## src/rtl/ppu_vga_scanout_pkg.sv

```systemverilog
// Shared VGA 640x480@60 timing constants, image window geometry and the NES master palette.
package vga_timing_defs;

   localparam int H_VIS    = 640;
   localparam int H_FP     = 16;
   localparam int H_SYNC   = 96;
   localparam int H_BP     = 48;
   localparam int H_TOT    = H_VIS + H_FP + H_SYNC + H_BP;

   localparam int V_VIS    = 480;
   localparam int V_FP     = 10;
   localparam int V_SYNC   = 2;
   localparam int V_BP     = 33;
   localparam int V_TOT    = V_VIS + V_FP + V_SYNC + V_BP;

   localparam int IMG_W    = 512;
   localparam int H_OFFSET = (H_VIS - IMG_W) / 2;
   localparam int H_WIN_END = H_OFFSET + IMG_W;

   // 2C02 colours reduced to the top nibble of each 8-bit channel, stored as {R,G,B}.
   localparam logic [11:0] NES_PALETTE [64] = '{
      12'h777, 12'h00F, 12'h00B, 12'h42B, 12'h908, 12'hA02, 12'hA10, 12'h810,
      12'h530, 12'h070, 12'h060, 12'h050, 12'h045, 12'h000, 12'h000, 12'h000,
      12'hBBB, 12'h07F, 12'h05F, 12'h64F, 12'hD0C, 12'hE05, 12'hF30, 12'hE51,
      12'hA70, 12'h0B0, 12'h0A0, 12'h0A4, 12'h088, 12'h000, 12'h000, 12'h000,
      12'hFFF, 12'h3BF, 12'h68F, 12'h97F, 12'hF7F, 12'hF59, 12'hF75, 12'hFA4,
      12'hFB0, 12'hBF1, 12'h5D5, 12'h5F9, 12'h0ED, 12'h777, 12'h000, 12'h000,
      12'hFFF, 12'hAEF, 12'hBBF, 12'hDBF, 12'hFBF, 12'hFAC, 12'hFDB, 12'hFEA,
      12'hFD7, 12'hDF7, 12'hBFB, 12'hBFD, 12'h0FF, 12'hFDF, 12'h000, 12'h000
   };

endpackage

```

## src/rtl/ppu_vga_scanout_palette.sv

```systemverilog
// NES palette ROM: 6-bit palette index to 12-bit RGB, purely combinational.
module nes_palette_rom
   import vga_timing_defs::*;
(
   input  logic [5:0]  i_index,
   output logic [11:0] o_rgb
);

   always_comb begin
      o_rgb = NES_PALETTE[i_index];
   end

endmodule

```

## src/rtl/ppu_vga_scanout.sv

```systemverilog
// PPU frame-buffer scanout: VGA timing with the 256x240 image doubled into a centred 512x480 window.
// Stage 0 counters and read issue, stage 1 read data return, stage 2 registered palette lookup.
module ppu_vga_scanout #(
   parameter int H_VIS    = vga_timing_defs::H_VIS,
   parameter int H_FP     = vga_timing_defs::H_FP,
   parameter int H_SYNC   = vga_timing_defs::H_SYNC,
   parameter int H_BP     = vga_timing_defs::H_BP,
   parameter int V_VIS    = vga_timing_defs::V_VIS,
   parameter int V_FP     = vga_timing_defs::V_FP,
   parameter int V_SYNC   = vga_timing_defs::V_SYNC,
   parameter int V_BP     = vga_timing_defs::V_BP,
   parameter int H_OFFSET = vga_timing_defs::H_OFFSET
) (
   input  logic        clk,
   input  logic        rst,
   input  logic        i_pix_ce,
   output logic [15:0] o_fb_addr,
   output logic        o_fb_rd_en,
   input  logic [7:0]  i_fb_data,
   output logic        o_vga_done,
   output logic        o_frame_start,
   output logic        o_hsync,
   output logic        o_vsync,
   output logic        o_de,
   output logic [3:0]  o_red,
   output logic [3:0]  o_green,
   output logic [3:0]  o_blue
);

   localparam int H_TOT = H_VIS + H_FP + H_SYNC + H_BP;
   localparam int V_TOT = V_VIS + V_FP + V_SYNC + V_BP;

   localparam logic [9:0] L_H_LAST   = 10'(H_TOT - 1);
   localparam logic [9:0] L_V_LAST   = 10'(V_TOT - 1);
   localparam logic [9:0] L_H_VIS    = 10'(H_VIS);
   localparam logic [9:0] L_V_VIS    = 10'(V_VIS);
   localparam logic [9:0] L_HS_BEG   = 10'(H_VIS + H_FP);
   localparam logic [9:0] L_HS_END   = 10'(H_VIS + H_FP + H_SYNC);
   localparam logic [9:0] L_VS_BEG   = 10'(V_VIS + V_FP);
   localparam logic [9:0] L_VS_END   = 10'(V_VIS + V_FP + V_SYNC);
   localparam logic [9:0] L_WIN_BEG  = 10'(H_OFFSET);
   localparam logic [9:0] L_WIN_END  = 10'(H_OFFSET + vga_timing_defs::IMG_W);

   logic [9:0]  r_hCnt;
   logic [9:0]  r_vCnt;
   logic [15:0] r_fbAddr;
   logic        r_fbRdEn;
   logic        r_vgaDone;
   logic        r_frameStart;

   logic [9:0]  w_hNext;
   logic [9:0]  w_vNext;
   logic [9:0]  w_col;
   logic        w_lineEnd;
   logic        w_frameWrap;
   logic        w_doneSet;
   logic        w_nextInWin;
   logic        w_hsync0;
   logic        w_vsync0;
   logic        w_de0;

   logic        r_win1;
   logic        r_hs1;
   logic        r_vs1;
   logic        r_de1;
   logic        r_hs2;
   logic        r_vs2;
   logic        r_de2;
   logic [11:0] r_rgb;
   logic [11:0] w_palRgb;
   logic        w_unusedBits;

   // Next counter position; read strobe and address are registered from it so they line up with h_cnt/v_cnt.
   always_comb begin
      w_lineEnd   = (r_hCnt == L_H_LAST);
      w_frameWrap = w_lineEnd && (r_vCnt == L_V_LAST);
      w_hNext     = r_hCnt + 10'd1;
      w_vNext     = r_vCnt;
      if (w_lineEnd) begin
         w_hNext = '0;
         w_vNext = (r_vCnt == L_V_LAST) ? 10'd0 : r_vCnt + 10'd1;
      end
      w_doneSet   = w_lineEnd && (w_vNext == L_V_VIS);
      w_col       = w_hNext - L_WIN_BEG;
      w_nextInWin = (w_hNext >= L_WIN_BEG) && (w_hNext < L_WIN_END) && (w_vNext < L_V_VIS);
   end

   always_comb begin
      w_hsync0 = !((r_hCnt >= L_HS_BEG) && (r_hCnt < L_HS_END));
      w_vsync0 = !((r_vCnt >= L_VS_BEG) && (r_vCnt < L_VS_END));
      w_de0    = (r_hCnt < L_H_VIS) && (r_vCnt < L_V_VIS);
   end

   // Counters, read issue and the vga_done flag; the address holds outside the window.
   always_ff @(posedge clk or negedge rst) begin
      if (!rst) begin
         r_hCnt       <= '0;
         r_vCnt       <= '0;
         r_fbAddr     <= '0;
         r_fbRdEn     <= 1'b0;
         r_vgaDone    <= 1'b0;
         r_frameStart <= 1'b0;
      end else if (i_pix_ce) begin
         r_hCnt       <= w_hNext;
         r_vCnt       <= w_vNext;
         r_fbRdEn     <= w_nextInWin;
         r_frameStart <= w_frameWrap;
         if (w_nextInWin) begin
            r_fbAddr <= {w_vNext[8:1], w_col[8:1]};
         end
         if (w_frameWrap) begin
            r_vgaDone <= 1'b0;
         end else if (w_doneSet) begin
            r_vgaDone <= 1'b1;
         end
      end
   end

   nes_palette_rom u_palette (
      .i_index (i_fb_data[5:0]),
      .o_rgb   (w_palRgb)
   );

   // Window flag and syncs ride alongside the returning read data, then colour is registered.
   always_ff @(posedge clk or negedge rst) begin
      if (!rst) begin
         r_win1 <= 1'b0;
         r_hs1  <= 1'b1;
         r_vs1  <= 1'b1;
         r_de1  <= 1'b0;
         r_hs2  <= 1'b1;
         r_vs2  <= 1'b1;
         r_de2  <= 1'b0;
         r_rgb  <= '0;
      end else if (i_pix_ce) begin
         r_win1 <= r_fbRdEn;
         r_hs1  <= w_hsync0;
         r_vs1  <= w_vsync0;
         r_de1  <= w_de0;
         r_hs2  <= r_hs1;
         r_vs2  <= r_vs1;
         r_de2  <= r_de1;
         r_rgb  <= r_win1 ? w_palRgb : 12'h000;
      end
   end

   assign w_unusedBits  = ^{i_fb_data[7:6], w_col[9], w_col[0], w_vNext[9], w_vNext[0]};

   assign o_fb_addr     = r_fbAddr;
   assign o_fb_rd_en    = r_fbRdEn;
   assign o_vga_done    = r_vgaDone;
   assign o_frame_start = r_frameStart;
   assign o_hsync       = r_hs2;
   assign o_vsync       = r_vs2;
   assign o_de          = r_de2;
   assign o_red         = r_rgb[11:8];
   assign o_green       = r_rgb[7:4];
   assign o_blue        = r_rgb[3:0];

endmodule

```

## config.mk

```make
export PLATFORM = asap7
export DESIGN_NAME = ppu_vga_scanout
export DESIGN_NICKNAME = d
export VERILOG_FILES = /design/src/rtl/ppu_vga_scanout_pkg.sv /design/src/rtl/ppu_vga_scanout_palette.sv /design/src/rtl/ppu_vga_scanout.sv
export SDC_FILE = /design/constraint.sdc
export NUM_CORES = 1
export LEC_CHECK = 0
export BUFFER_PORTS_ARGS = -buffer_cell BUFx2_ASAP7_75t_R
export CORE_ASPECT_RATIO = 0.5
export CORE_MARGIN = 1
export CORE_UTILIZATION = 60
export CORNER = TC
export CTS_CLUSTER_DIAMETER = 8
export DETAILED_ROUTE_END_ITERATION = 10
export PLACE_DENSITY = 0.79
export SETUP_SLACK_MARGIN = 40.0
export SLEW_MARGIN = 10
export SYNTH_ARGS = -nofsm -noshare
export SYNTH_HDL_FRONTEND = slang
export SYNTH_SLANG_ARGS = --single-unit
```

## constraint.sdc

```tcl
# times in ps, capacitances in fF
create_clock -name clk -period 430 [get_ports clk]
set_input_delay 43 -clock clk [delete_from_list [all_inputs] [get_ports clk]]
set_output_delay 43 -clock clk [all_outputs]
set_load 1 [all_outputs]
```

# [Word-level counts from Yosys, hierarchy flattened]
# Memories as Yosys holds them, arrays and structs flattened.
# Cells that the tools add are included.
[totals] romBits=768 ff_bits=58 inputBits=11 n_memories=1 elab_cells=52 out_inout_bits=34
[memory_table] memory="(no name shown)" words=64 word_bits=12 rd=1 rd_clocked_by_memory_dff=0 wr=0 line_no="ppu_vga_scanout_palette.sv:10" rtl="o_rgb = NES_PALETTE[i_index];"
[op_classes] n_eq_ne=3 bitwise=1 order_cmp=10 reduce_logical=12 n_addsub=3 mux=8
[op_table] operator="12-bit two-way mux" count=3
[op_table] operator="10-bit less-than comparator (second input constant)" count=3
[op_table] operator="10-bit by 9-bit less-than comparator with 1-bit output (second input constant)" count=3
[op_table] operator="10-bit two-way mux" count=3
[op_table] operator="10-bit by 1-bit adder with 10-bit output (second input constant)" count=2
[op_table] operator="10-bit == test (second input constant)" count=2
[op_table] operator="10-bit by 9-bit == test with 1-bit output (second input constant)" count=1
[op_table] operator="10-bit >= comparator (second input constant)" count=1
[op_table] operator="10-bit by 7-bit >= comparator with 1-bit output (second input constant)" count=1
[op_table] operator="10-bit by 9-bit >= comparator with 1-bit output (second input constant)" count=1
[op_table] operator="9-bit by 7-bit subtractor with 9-bit output (second input constant)" count=1
[op_table] operator="7-bit >= comparator (second input constant)" count=1
[op_table] operator="1-bit logical AND" count=7
[op_table] operator="6-bit NOT with 7-bit output" count=1
[op_table] operator="2-bit AND reduction" count=2
[op_table] operator="1-bit zero test" count=2
[op_table] operator="1-bit two-way mux" count=2
[op_table] operator="2-bit nonzero test" count=1

# [Depth between registers and ports, before layout]
# Gate-level depths: netlist of the first run.
[logic_depth] word_depth=7 ltp_mapped=10 mapped_depth_nobuf=6

# [By module]
# From an unflattened synthesis of the first run, not the netlist that was laid out.
[hier_totals] cells_unflattened=467 area_unflattened_um2=62.038
[by_module_without_submodules] mod="ppu_vga_scanout" seq_area_each_um2=21.987 area_each_um2=47.210 cells_per_inst=326 instances=1
[by_module_without_submodules] mod="nes_palette_rom" seq_area_each_um2=0.000 area_each_um2=14.828 cells_per_inst=141 instances=1

# [Least setup slack after synthesis of the first run]
# Ideal clock, no wire load.
[synth_path] path_type="register to register" from="register r_hCnt[4]" to="register r_fbAddr[7] (netlist: o_fb_addr[7])" setup_time_ps=26.9 t_required_ps=403.1 stages_incl_launch_ff=10 synth_period_minus_slack_ps=397.6 path_slack_ps=32.4 n_path_buf=3 arrival_time_ps=370.7 path_cell_list="DFFASRHQNx1 OR5x1 BUFx3 OR5x1 BUFx3 OR4x1 AO31x2 BUFx6f OR4x1 OAI21x1"
[synth_via] elab_chain_cells=6 word_cells_on_any_way=11 classes_between="2 x add/sub; 3 x order compare; 1 x eq/ne; 2 x mux; 3 x reduce/logical"
[synth_rtl] item="from (decl)" line_no="ppu_vga_scanout.sv:44" rtl="logic [9:0] r_hCnt;"
[synth_rtl] item="from (signal assigned)" line_no="ppu_vga_scanout.sv:104" rtl="r_hCnt <= w_hNext;"
[synth_rtl] item="10-bit by 1-bit adder with 10-bit output or 10-bit == test (tied branches)" line_no="ppu_vga_scanout.sv:77, ppu_vga_scanout.sv:75"
[synth_rtl] item="10-bit two-way mux" line_no="ppu_vga_scanout.sv:79" rtl="if (w_lineEnd) begin"
[synth_rtl] item="10-bit by 7-bit >= comparator with 1-bit output or 10-bit less-than comparator (tied branches)" line_no="ppu_vga_scanout.sv:85" rtl="w_nextInWin = (w_hNext >= L_WIN_BEG) && (w_hNext < L_WIN_END) && (w_vNext < L_V_VIS);"
[synth_rtl] item="1-bit logical AND (2 in series)" line_no="ppu_vga_scanout.sv:85"
[synth_rtl] item="2-bit AND reduction (no line)"
[synth_rtl] item="to (signal assigned)" line_no="ppu_vga_scanout.sv:109" rtl="r_fbAddr <= {w_vNext[8:1], w_col[8:1]};"
[synth_rtl] item="to (decl)" line_no="ppu_vga_scanout.sv:46" rtl="logic [15:0] r_fbAddr;"
# Several ways; a longest one is shown, not always the timed one.
# A chain may end at the register's enable or synchronous reset.

# [Worst setup path after layout of the first run]
[layout_path] from="register r_hCnt[3]" to="register r_fbAddr[7] (netlist: o_fb_addr[7])"
# The elaborated chain is that of the path after synthesis.

==> run metrics, run 1 <==
Tmin final=384 ps; Final Hold Fails=0; nets@finish=579; fmax=2610 MHz; Worst-Margin Slew=192 ps; Worst EP required=473 ps; die area=149 um^2; WL M3=546 um; share of layout cells above drive strength 1=32.6%; Clock Tree Root=BUFx4; largest net degree at the start of global routing=39; # IOs=45; design area=69.0 um^2; Fin Clk Skew=3.73 ps; die span in x=16.3 um; vias in the first global route=4044; Cell Area, Synth=61.1 um^2; Largest stage delay, worst path=74 ps; CTS tree=done; Static Leak=0.0503 uW; Seq/Total Area, Yosys=36.0%; crit path kind=reg2reg; Mapped Cells=472; WL final=1140 um; CP cell instances=OR5x1 > OR5x2 > OR3x1 > AO31x2 > BUFx6f > OR4x1 > OAI21x1; die height=9.14 um; Clock power frac=16.8%; Critical Path AT=427 ps; CP startpoint kind=register; Flop pwr share=35.0%; slew margin rel.=39.9%; Hold WC Path Type=in2async; TritonRoute pass-1 iters=4; antenna-violating nets left=0; grt ovf=0; routed vias=4616; top-count cell post-synth=DFFASRHQNx1; sequential cell area=22.0 um^2; share of the synthesized area in the top cell type=36.0%; power per cell area=10200 nW/um^2; M2 Wirelength=435 um; # rows=26; Power Total=704 uW; first-pass GRT wire length=1890 um; syn avg cell area=0.130 um^2; Syn. warnings=1; number of library cell types mapped by synthesis=34; Setup crit end kind=register; initial core utilization=61.3%; Final period util=89.2%; area occupied by multi-input gates=33.2 um^2; CTS max path bufs=2; CTS sink cnt=58; Clock Latency Late Sink=62 ps; max-slew violation count=0; max cap viols=0; Async SR Flop Fraction=100%; Residual DRC=0; IO Port Bufs=42; worst vdd ir=2.83 mV; worst r2r src=r_hCnt[3]$_DFFE_PN0P_; setup TNS=0 ps; H-Tree Depth=3; setup violators final=0; Fillers=561; hold_buf cts=0; drt wl/cell=1.82 um; Synth area leader=DFFASRHQNx1; Comb pwr share=48.2%; area delta synth->final=12.9%; Core Footprint=99.7 um^2; top cells by count, synth=DFFASRHQNx1, INVx1, OA21x2; Cell Int Power=436 uW; Antenna diodes=0; initial DRC count=185; Final HPWL DP=801 um; sw frac=38.1%; Placed Area=66.5 um^2; status=finished, final reports clean; RePlAce Congestion=0.578; M4 wire length=133 um; CTS clk-pin slew, worst paths=23 ps; worst-path fanout max=9; Critical Path Start=r_hCnt[3]$_DFFE_PN0P_; RSZ-0062 raised after global routing=false; FF+latch count, synth=58; Sw Pwr=269 uW; Primary FF master, synth=DFFASRHQNx1; top cells by area, synth=DFFASRHQNx1, OA21x2, AO21x1; global-route usage over all layers=9.50%; mean number of vias per cell=7.39; slowest CP cell=OR5x2; CTS buffer count=9
[registers in the layout, indices dropped and copies added (netlist names)]
name and flops:
o_hsync 1, r_hCnt 10, o_vsync 1, o_fb_rd_en 1, r_de1 1, o_fb_addr 16, r_rgb 12, o_frame_start 1
r_win1 1, r_vs1 1, r_hs1 1, o_de 1, r_vCnt 10, o_vga_done 1
[cells by family (layout without fill, tap and decap cells)]
group	Yosys count	count (layout)	synth area share (%)
flops	58	58	36.0
simple gates	149	149	22.7
compound gates	145	145	26.1
buf+inv	98	142	9.66
xor+xnor	20	20	5.25
fa+ha+maj	1	1	0.215
other cells	1	58	0.0715
[repair_timing]
| action | 4_1_cts | 5_1_grt |
|---|---|---|
| setup endpoints to repair | 17 | 12 |
| gates resized for setup | 1 | 0 |
| setup buffers | 6 | 3 |
[cells in the final DEF, fill, tap and decap left out, drive strengths merged]
cell type,count
AND2,10
AND3,13
AND4,7
AND5,1
AO21,35
AO22,7
AO221,2
AO31,2
AO32,6
AOI21,12
AOI211,3
AOI22,1
BUF,81
DFFASRHQN,58
INV,61
MAJ,1
NAND2,29
NAND3,1
NOR2,25
NOR3,2
OA21,38
OA211,17
OAI21,21
OAI22,1
OR2,9
OR3,28
OR4,17
OR5,7
TIEHI,58
XNOR2,13
XOR2,7
[metal layers]
layer / global-route usage [%] / part of all wire [%]
M6: 0 / 0
M2: 23.5 / 38
M7: 0 / 0
M3: 17.9 / 48
M5: 2.30 / 2.1
M4: 2.73 / 12
[per-stage QoR]
step | hold slack (ps) | instances | utilization [%] | setup slack, ps
after global routing | 9.24 | 625 | 69.2 | 39.2
after detailed placement | 56.9 | 600 | 66.7 | 18.0
final | 3.86 | 625 | 69.2 | 46.2
after global placement | 56.5 | 600 | 66.7 | 23.7
after CTS | 10.1 | 622 | 68.9 | 40.5
after floorplan | 16.3 | 529 | - | 32.4
[final timing paths]
| path | endpoint | slack [ps] | cells after the start |
|---|---|---|---|
| setup reg to reg | o_fb_addr[7]$_DFFE_PN0P_ | 46 | 7 |
| max in group asynchronous | r_vCnt[6]$_DFFE_PN0P_ | 315 | 2 |
| setup / recovery | o_fb_addr[7]$_DFFE_PN0P_ | 46 | 7 |
| hold / removal | o_fb_addr[4]$_DFFE_PN0P_ | 4 | 1 |
| hold reg to reg | o_fb_addr[14]$_DFFE_PN0P_ | 55 | 1 |
| min in group clk | r_rgb[5]$_DFFE_PN0P_ | 37 | 3 |
[critical path: cells and delay by family (launching register included)]
family	cells	cell delay (ps)
AO/OA/AOI/OAI	2	47
flip-flops	1	71
buffers and inverters	1	27
AND/OR/NAND/NOR	4	217
[power groups by stage]
| stage | Sequential (uW) | Combinational (uW) | Clock (uW) |
|---|---|---|---|
| floorplan | 249 | 262 | 0 |
| global placement | 251 | 318 | 0 |
| detailed placement | 252 | 322 | 0 |
| CTS | 247 | 336 | 117 |
| global route | 250 | 358 | 123 |
| finish | 247 | 340 | 118 |
[layout make-up]
cell class                 count  area share, %
multi-input combinational    315           48.1
inverter                      54           3.42
tie                           58           3.68
tap                           52           2.20
clock buffer                   9           1.33
clock inverter                 7          0.951
timing repair buffer          72           8.41
sequential                    58           31.9
Note: power is estimated with default switching activity, not from simulation.
==> inputs of run 2 (changes only) <==
- ABC_AREA: default -> 1
- CORE_UTILIZATION: 60 -> 55
- PLACE_DENSITY: 0.79 -> 0.73
==> run metrics, run 2 <==
crit-path most repeated cell=NAND2x2; Syn. warnings=1 (unchanged); Critical Path AT=418 ps (-9 ps); WL final=1200 um (+5.3%); Synth area leader=DFFASRHQNx1; Static Leak=0.0550 uW (+9.2%); area occupied by multi-input gates=39.0 um^2 (+17%); Cell Area, Synth=67.8 um^2 (+11%); max cap viols=0 (unchanged); drt wl/cell=1.71 um (-6.0%); grt ovf=0 (unchanged); syn avg cell area=0.126 um^2 (-2.8%); Worst-Margin Slew=165 ps (-26.9 ps); Seq/Total Area, Yosys=32.5% (-3.5 points); die span in x=17.7 um (+8.7%); top cells by count, synth=INVx1, NOR2x1, AO21x1; Clock Latency Late Sink=62 ps (about the same); CTS clk-pin slew, worst paths=20 ps (-3 ps); slew margin rel.=48.3% (+8.4 points); Largest register FFs=16 (unchanged); max-slew violation count=0 (unchanged); die area=174 um^2 (+17%); FF+latch count, synth=58 (unchanged); setup TNS=0 ps (unchanged); worst vdd ir=3.84 mV (+36%); Fin Clk Skew=4.32 ps (+0.587 ps); area delta synth->final=12.4%; Primary FF master, synth=DFFASRHQNx1; Power Total=626 uW (-11%); Hold WC Path Type=in2async; nets@finish=650 (+12%); Antenna diodes=0 (unchanged); worst-path fanout max=16 (+7); initial DRC count=82 (-56%); top cells by area, synth=DFFASRHQNx1, NOR2x1, AO21x1; share of layout cells above drive strength 1=24.1% (-8.6 points); RSZ-0062 raised after global routing=false; antenna-violating nets left=0 (unchanged); first-pass GRT wire length=1990 um (+5.6%); CTS max path bufs=2 (unchanged); hold_buf cts=0 (unchanged); Core Footprint=118 um^2 (+19%); CTS sink cnt=58 (unchanged); Mapped Cells=538 (+14%); # IOs=45 (unchanged); CP cell instances=NOR2x2 > NAND2x2 > NOR3x2 > NOR3x2 > NOR2x1 > XOR2x2 > NAND2x2 > OAI21x1 > NAND2x2; power per cell area=8210 nW/um^2 (-20%); Worst Path Buf+Inv=0 (-1); sequential cell area=22.0 um^2 (unchanged); H-Tree Depth=3 (unchanged); Clock Tree Root=BUFx4; routed vias=4750 (+2.9%); status=finished, final reports clean; Final Hold Fails=0 (unchanged); die height=9.85 um (+7.8%); crit path kind=reg2reg; Fillers=664 (+18%); most frequent cells in the layout=INVx1, NOR2x1, AO21x1; Final HPWL DP=895 um (+12%); Residual DRC=0 (unchanged); Async SR Flop Fraction=100% (unchanged); mean number of vias per cell=6.79 (-8.1%); number of library cell types mapped by synthesis=37 (+8.8%); most common cell after layout, fill and taps aside=INVx1; Largest stage delay, worst path=76 ps (+2 ps); slowest CP cell=DFFASRHQNx1; top-count cell post-synth=INVx1; Worst EP required=474 ps (about the same); CP startpoint kind=register; Setup crit end kind=register; global-route usage over all layers=8.63% (-0.88 points); IO Port Bufs=42 (unchanged); vias in the first global route=4257 (+5.3%); CP delay by family, top=simple AND/OR/NAND/NOR gates; TritonRoute pass-1 iters=4 (unchanged); CTS tree=done; CTS buffer count=9 (unchanged); RePlAce Congestion=0.545 (-5.7%); largest net degree at the start of global routing=52 (+33%); Final period util=87.0% (-2.3 points); setup violators final=0 (unchanged); initial core utilization=57.2% (-4.1 points); Tmin final=374 ps (-9.82 ps); # rows=28 (+7.7%); fmax=2670 MHz (+2.6%); share of the synthesized area in the top cell type=32.5% (-3.5 points)
## run 2: cell count changes in the layout (fill, tap and decap cells not counted), sizes merged, moves of 12 or more
cell | before | now
INV | 61 | 87
NAND2 | 29 | 66
OAI21 | 21 | 33
OA21 | 38 | 14
OR3 | 28 | 11
XNOR2 | 13 | 1
NOR2 | 25 | 67
AO21 | 35 | 61
OR4 | 17 | 3
NAND3 | 1 | 20
## run 2: per-stage QoR
stage               std cells  utilization, %  setup slack [ps]  hold WS [ps]  instance area (um^2)
floorplan                 595               -              82.5          16.3                  70.2
global placement          670            61.4              36.0          56.7                  72.7
CTS                       688            63.4              42.1          2.24                  75.1
detailed placement        670            61.4              30.9          57.0                  72.7
finish                    700            64.3              56.0          1.63                  76.2
global route              700            64.3              39.3          1.30                  76.2
## run 2: routing by layer
| metal | vias to the layer above | track usage, % | wire (um) |
|---|---|---|---|
| M7 | - | 0 | 0 |
| M1 | 1888 | - | - |
| M4 | 32 | 2.30 | 96 |
| M6 | 0 | 0 | 0 |
| M2 | 2599 | 21.3 | 503 |
| M3 | 231 | 16.3 | 573 |
| M5 | 0 | 2.31 | 27 |
## run 2: path summary, 6_finish.rpt
check                                           start                        to  slack, ps  depth (start not counted)
max in group asynchronous                         rst  o_fb_addr[6]$_DFFE_PN0P_        317                          2
worst max-delay path            r_hCnt[1]$_DFFE_PN0P_  o_fb_addr[5]$_DFFE_PN0P_         56                          9
min in group clk                             i_pix_ce     r_vCnt[9]$_DFFE_PN0P_         16                          3
worst min register to register  r_rgb[11]$_DFFE_PN0P_     r_rgb[11]$_DFFE_PN0P_         56                          1
worst max register to register  r_hCnt[1]$_DFFE_PN0P_  o_fb_addr[5]$_DFFE_PN0P_         56                          9
worst min-delay path                              rst     r_rgb[10]$_DFFE_PN0P_          2                          1
## run 2: area by class of cell
cell class,instances,area share [%]
Clock buffer,14,2.51
Clock inverter,2,0.191
Inverter,85,5.03
Multi-Input combinational cell,363,51.2
Sequential cell,58,28.9
Tap cell,56,2.14
Tie cell,58,3.33
Timing Repair Buffer,64,6.78
## run 2: report_power, final
part	leakage (uW)	internal, uW	switching, uW	total (uW)
Combinational	0.0431	124	145	270
Clock	0.00269	85.7	59.9	146
Sequential	0.00922	177	33.6	211
## run 2: cell families after synthesis
kind of cell	synth area share (%)
AND/OR/NAND/NOR	31.4
AO/OA/AOI/OAI	23.0
flip-flops	32.5
buffers and inverters	9.96
other	0.0646
XOR/XNOR	3.08
## run 2: timing repair
action,4_1_cts,5_1_grt
gates cloned,0,0
gates resized for setup,0,0
pin swaps,1,2
setup buffers,2,12
endpoints found under the setup margin,5,15
==> inputs of run 3 (changes only) <==
- CORE_UTILIZATION: 55 -> 25
- PLACE_DENSITY: 0.73 -> 0.39
==> run metrics, run 3 (same netlist as run 2, synthesis figures left out) <==
status=finished, final reports clean; max cap viols=0 (unchanged); Final HPWL DP=1110 um (+24%); worst r2r src=r_hCnt[0]$_DFFE_PN0P_; die area=345 um^2 (+98%); nets@finish=657 (+1.1%); share of layout cells above drive strength 1=24.9% (+0.82 points); M2 Wirelength=704 um (+40%); Core Footprint=263 um^2 (+120%); fmax=2710 MHz (+1.2%); Fin Clk Skew=2.90 ps (-1.42 ps); Placed Area=73.9 um^2 (+1.7%); RSZ-0062 raised after global routing=false; CTS buffer count=9 (unchanged); setup TNS=0 ps (unchanged); Fillers=1304 (+96%); Critical Path Start=r_hCnt[0]$_DFFE_PN0P_; worst setup margin=60.6 ps (+4.59 ps); Final period util=85.9% (-1.1 points); area delta synth->final=15.6%; mean number of vias per cell=6.56 (-3.3%); initial DRC count=108 (+32%); antenna-violating nets left=0 (unchanged); Setup crit end kind=register; vias in the first global route=4519 (+6.2%); most frequent cells in the layout=INVx1, NOR2x1, AO21x1; CP startpoint kind=register; Worst EP required=465 ps (-9 ps); Worst-Margin Slew=232 ps (+67.0 ps); hold wc startpoint=i_pix_ce; crit path kind=reg2reg; worst vdd ir=2.63 mV (-31%); setup violators final=0 (unchanged); dpl cells=702 (+4.8%); # rows=42 (+50%); RePlAce Congestion=0.539 (-0.97%); Final Hold Fails=0 (unchanged); max layer used=M5; reg-to-reg endpoint=o_fb_addr[6]$_DFFE_PN0P_; IO Port Bufs=42 (unchanged); CTS clk-pin slew, worst paths=14 ps (-6 ps); largest net degree at the start of global routing=46 (-12%); Hold WC Path Type=in2reg; Largest register FFs=16 (unchanged); grt ovf=0 (unchanged); # IOs=45 (unchanged); first-pass GRT wire length=2370 um (+19%); Clock Latency Late Sink=54 ps (-9 ps); CTS tree=done; non-filler cells, final=735 (+5.0%); die height=13.6 um (+39%); design area=78.3 um^2 (+2.8%); WL M3=690 um (+20%); crit path to=o_fb_addr[6]$_DFFE_PN0P_; Residual DRC=0 (unchanged); Static Leak=0.0578 uW (+5.0%); die span in x=25.3 um (+43%); fin util=29.7% (-35 points); most common cell after layout, fill and taps aside=INVx1; routed vias=4825 (+1.6%); TritonRoute pass-1 iters=4 (unchanged); CTS sink cnt=58 (unchanged); CTS max path bufs=2 (unchanged); dpl ws=40.9 ps (+9.96 ps); Tmin final=369 ps (-4.59 ps); slew margin rel.=27.4% (-21 points); M4 wire length=61 um (-36%); max-slew violation count=0 (unchanged); hold_buf cts=0 (unchanged); WL final=1500 um (+25%); Worst R2R Setup Slack=61 ps (+5 ps); Critical Path AT=404 ps (-14 ps); power per cell area=8460 nW/um^2 (+3.0%); worst-path fanout max=9 (-7); global-route usage over all layers=5.51% (-3.1 points); drt wl/cell=2.04 um (+19%); H-Tree Depth=3 (unchanged); Clock Tree Root=BUFx8; initial core utilization=25.7% (-31 points); FF-to-FF path depth=13 (+4); Antenna diodes=0 (unchanged)
[run 3: changes by cell type in the layout (fill, tap and decap cells not counted)]
cell | previous run | this run
BUFx8 | 1 | 12
BUFx4 | 9 | 0
BUFx3 | 19 | 24
BUFx10 | 4 | 2
BUFx2 | 42 | 44
BUFx6f | 3 | 5
INVx3 | 2 | 0
[run 3: worst max-delay path: stages, from the launching register on]
cell,delay [ps]
DFFASRHQNx1,76
NOR2x2,30
NAND2x2,23
BUFx3,25
AOI21x1,13
NAND2x1,14
NAND2x2,18
INVx1,17
AOI21x1,16
NOR2x1,18
NOR2x2,30
BUFx6f,33
NAND3x1,17
NAND2x2,12
[run 3: metrics by stage]
step	power, uW	hold WS [ps]
final	663	28.7
after global routing	695	26.9
after CTS	660	26.4
after detailed placement	477	58.0
after global placement	477	57.2
after floorplan	430	16.3
[run 3: timing repair]
item,4_1_cts,5_1_grt
endpoints found under the setup margin,0,17
endpoints found under the hold margin,0,0
setup buffers,0,17
gates resized for setup,0,0
[run 3: how the worst min path moves through the flow]
stage                                  end  slack (ps)  depth (start not counted)
CTS                  r_vCnt[4]$_DFFE_PN0P_          26                          2
global placement    o_fb_rd_en$_DFFE_PN0P_          57                          1
global route         r_vCnt[4]$_DFFE_PN0P_          27                          2
finish               r_vCnt[4]$_DFFE_PN0P_          29                          2
detailed placement   r_rgb[11]$_DFFE_PN0P_          58                          1
floorplan              o_hsync$_DFFE_PN1P_          16                          0
[run 3: area by class of cell]
type                    instances  area [um^2]  share of cell area [%]
tie cells                      58         2.54                    3.24
clock buffers                  16         2.65                    3.39
flip-flops and latches         58         22.0                    28.1
well taps                      84         2.45                    3.13
inverters                      85         3.83                    4.90
multi-input cells             363         39.0                    49.8
repair buffers                 71         5.89                    7.52
[run 3: report_power, final]
group | switching, uW | leakage, uW | internal (uW)
Combinational | 152 | 0.0449 | 125
Sequential | 28.2 | 0.00922 | 178
Clock | 61.8 | 0.00362 | 118
Total | 242 | 0.0578 | 421
[run 3: metal layers]
metal	vias up	GRT usage [%]
M4	40	1.59
M7	-	0
M3	142	10.4
M2	2741	13.3
M1	1902	-
M5	0	1.58
M6	0	0
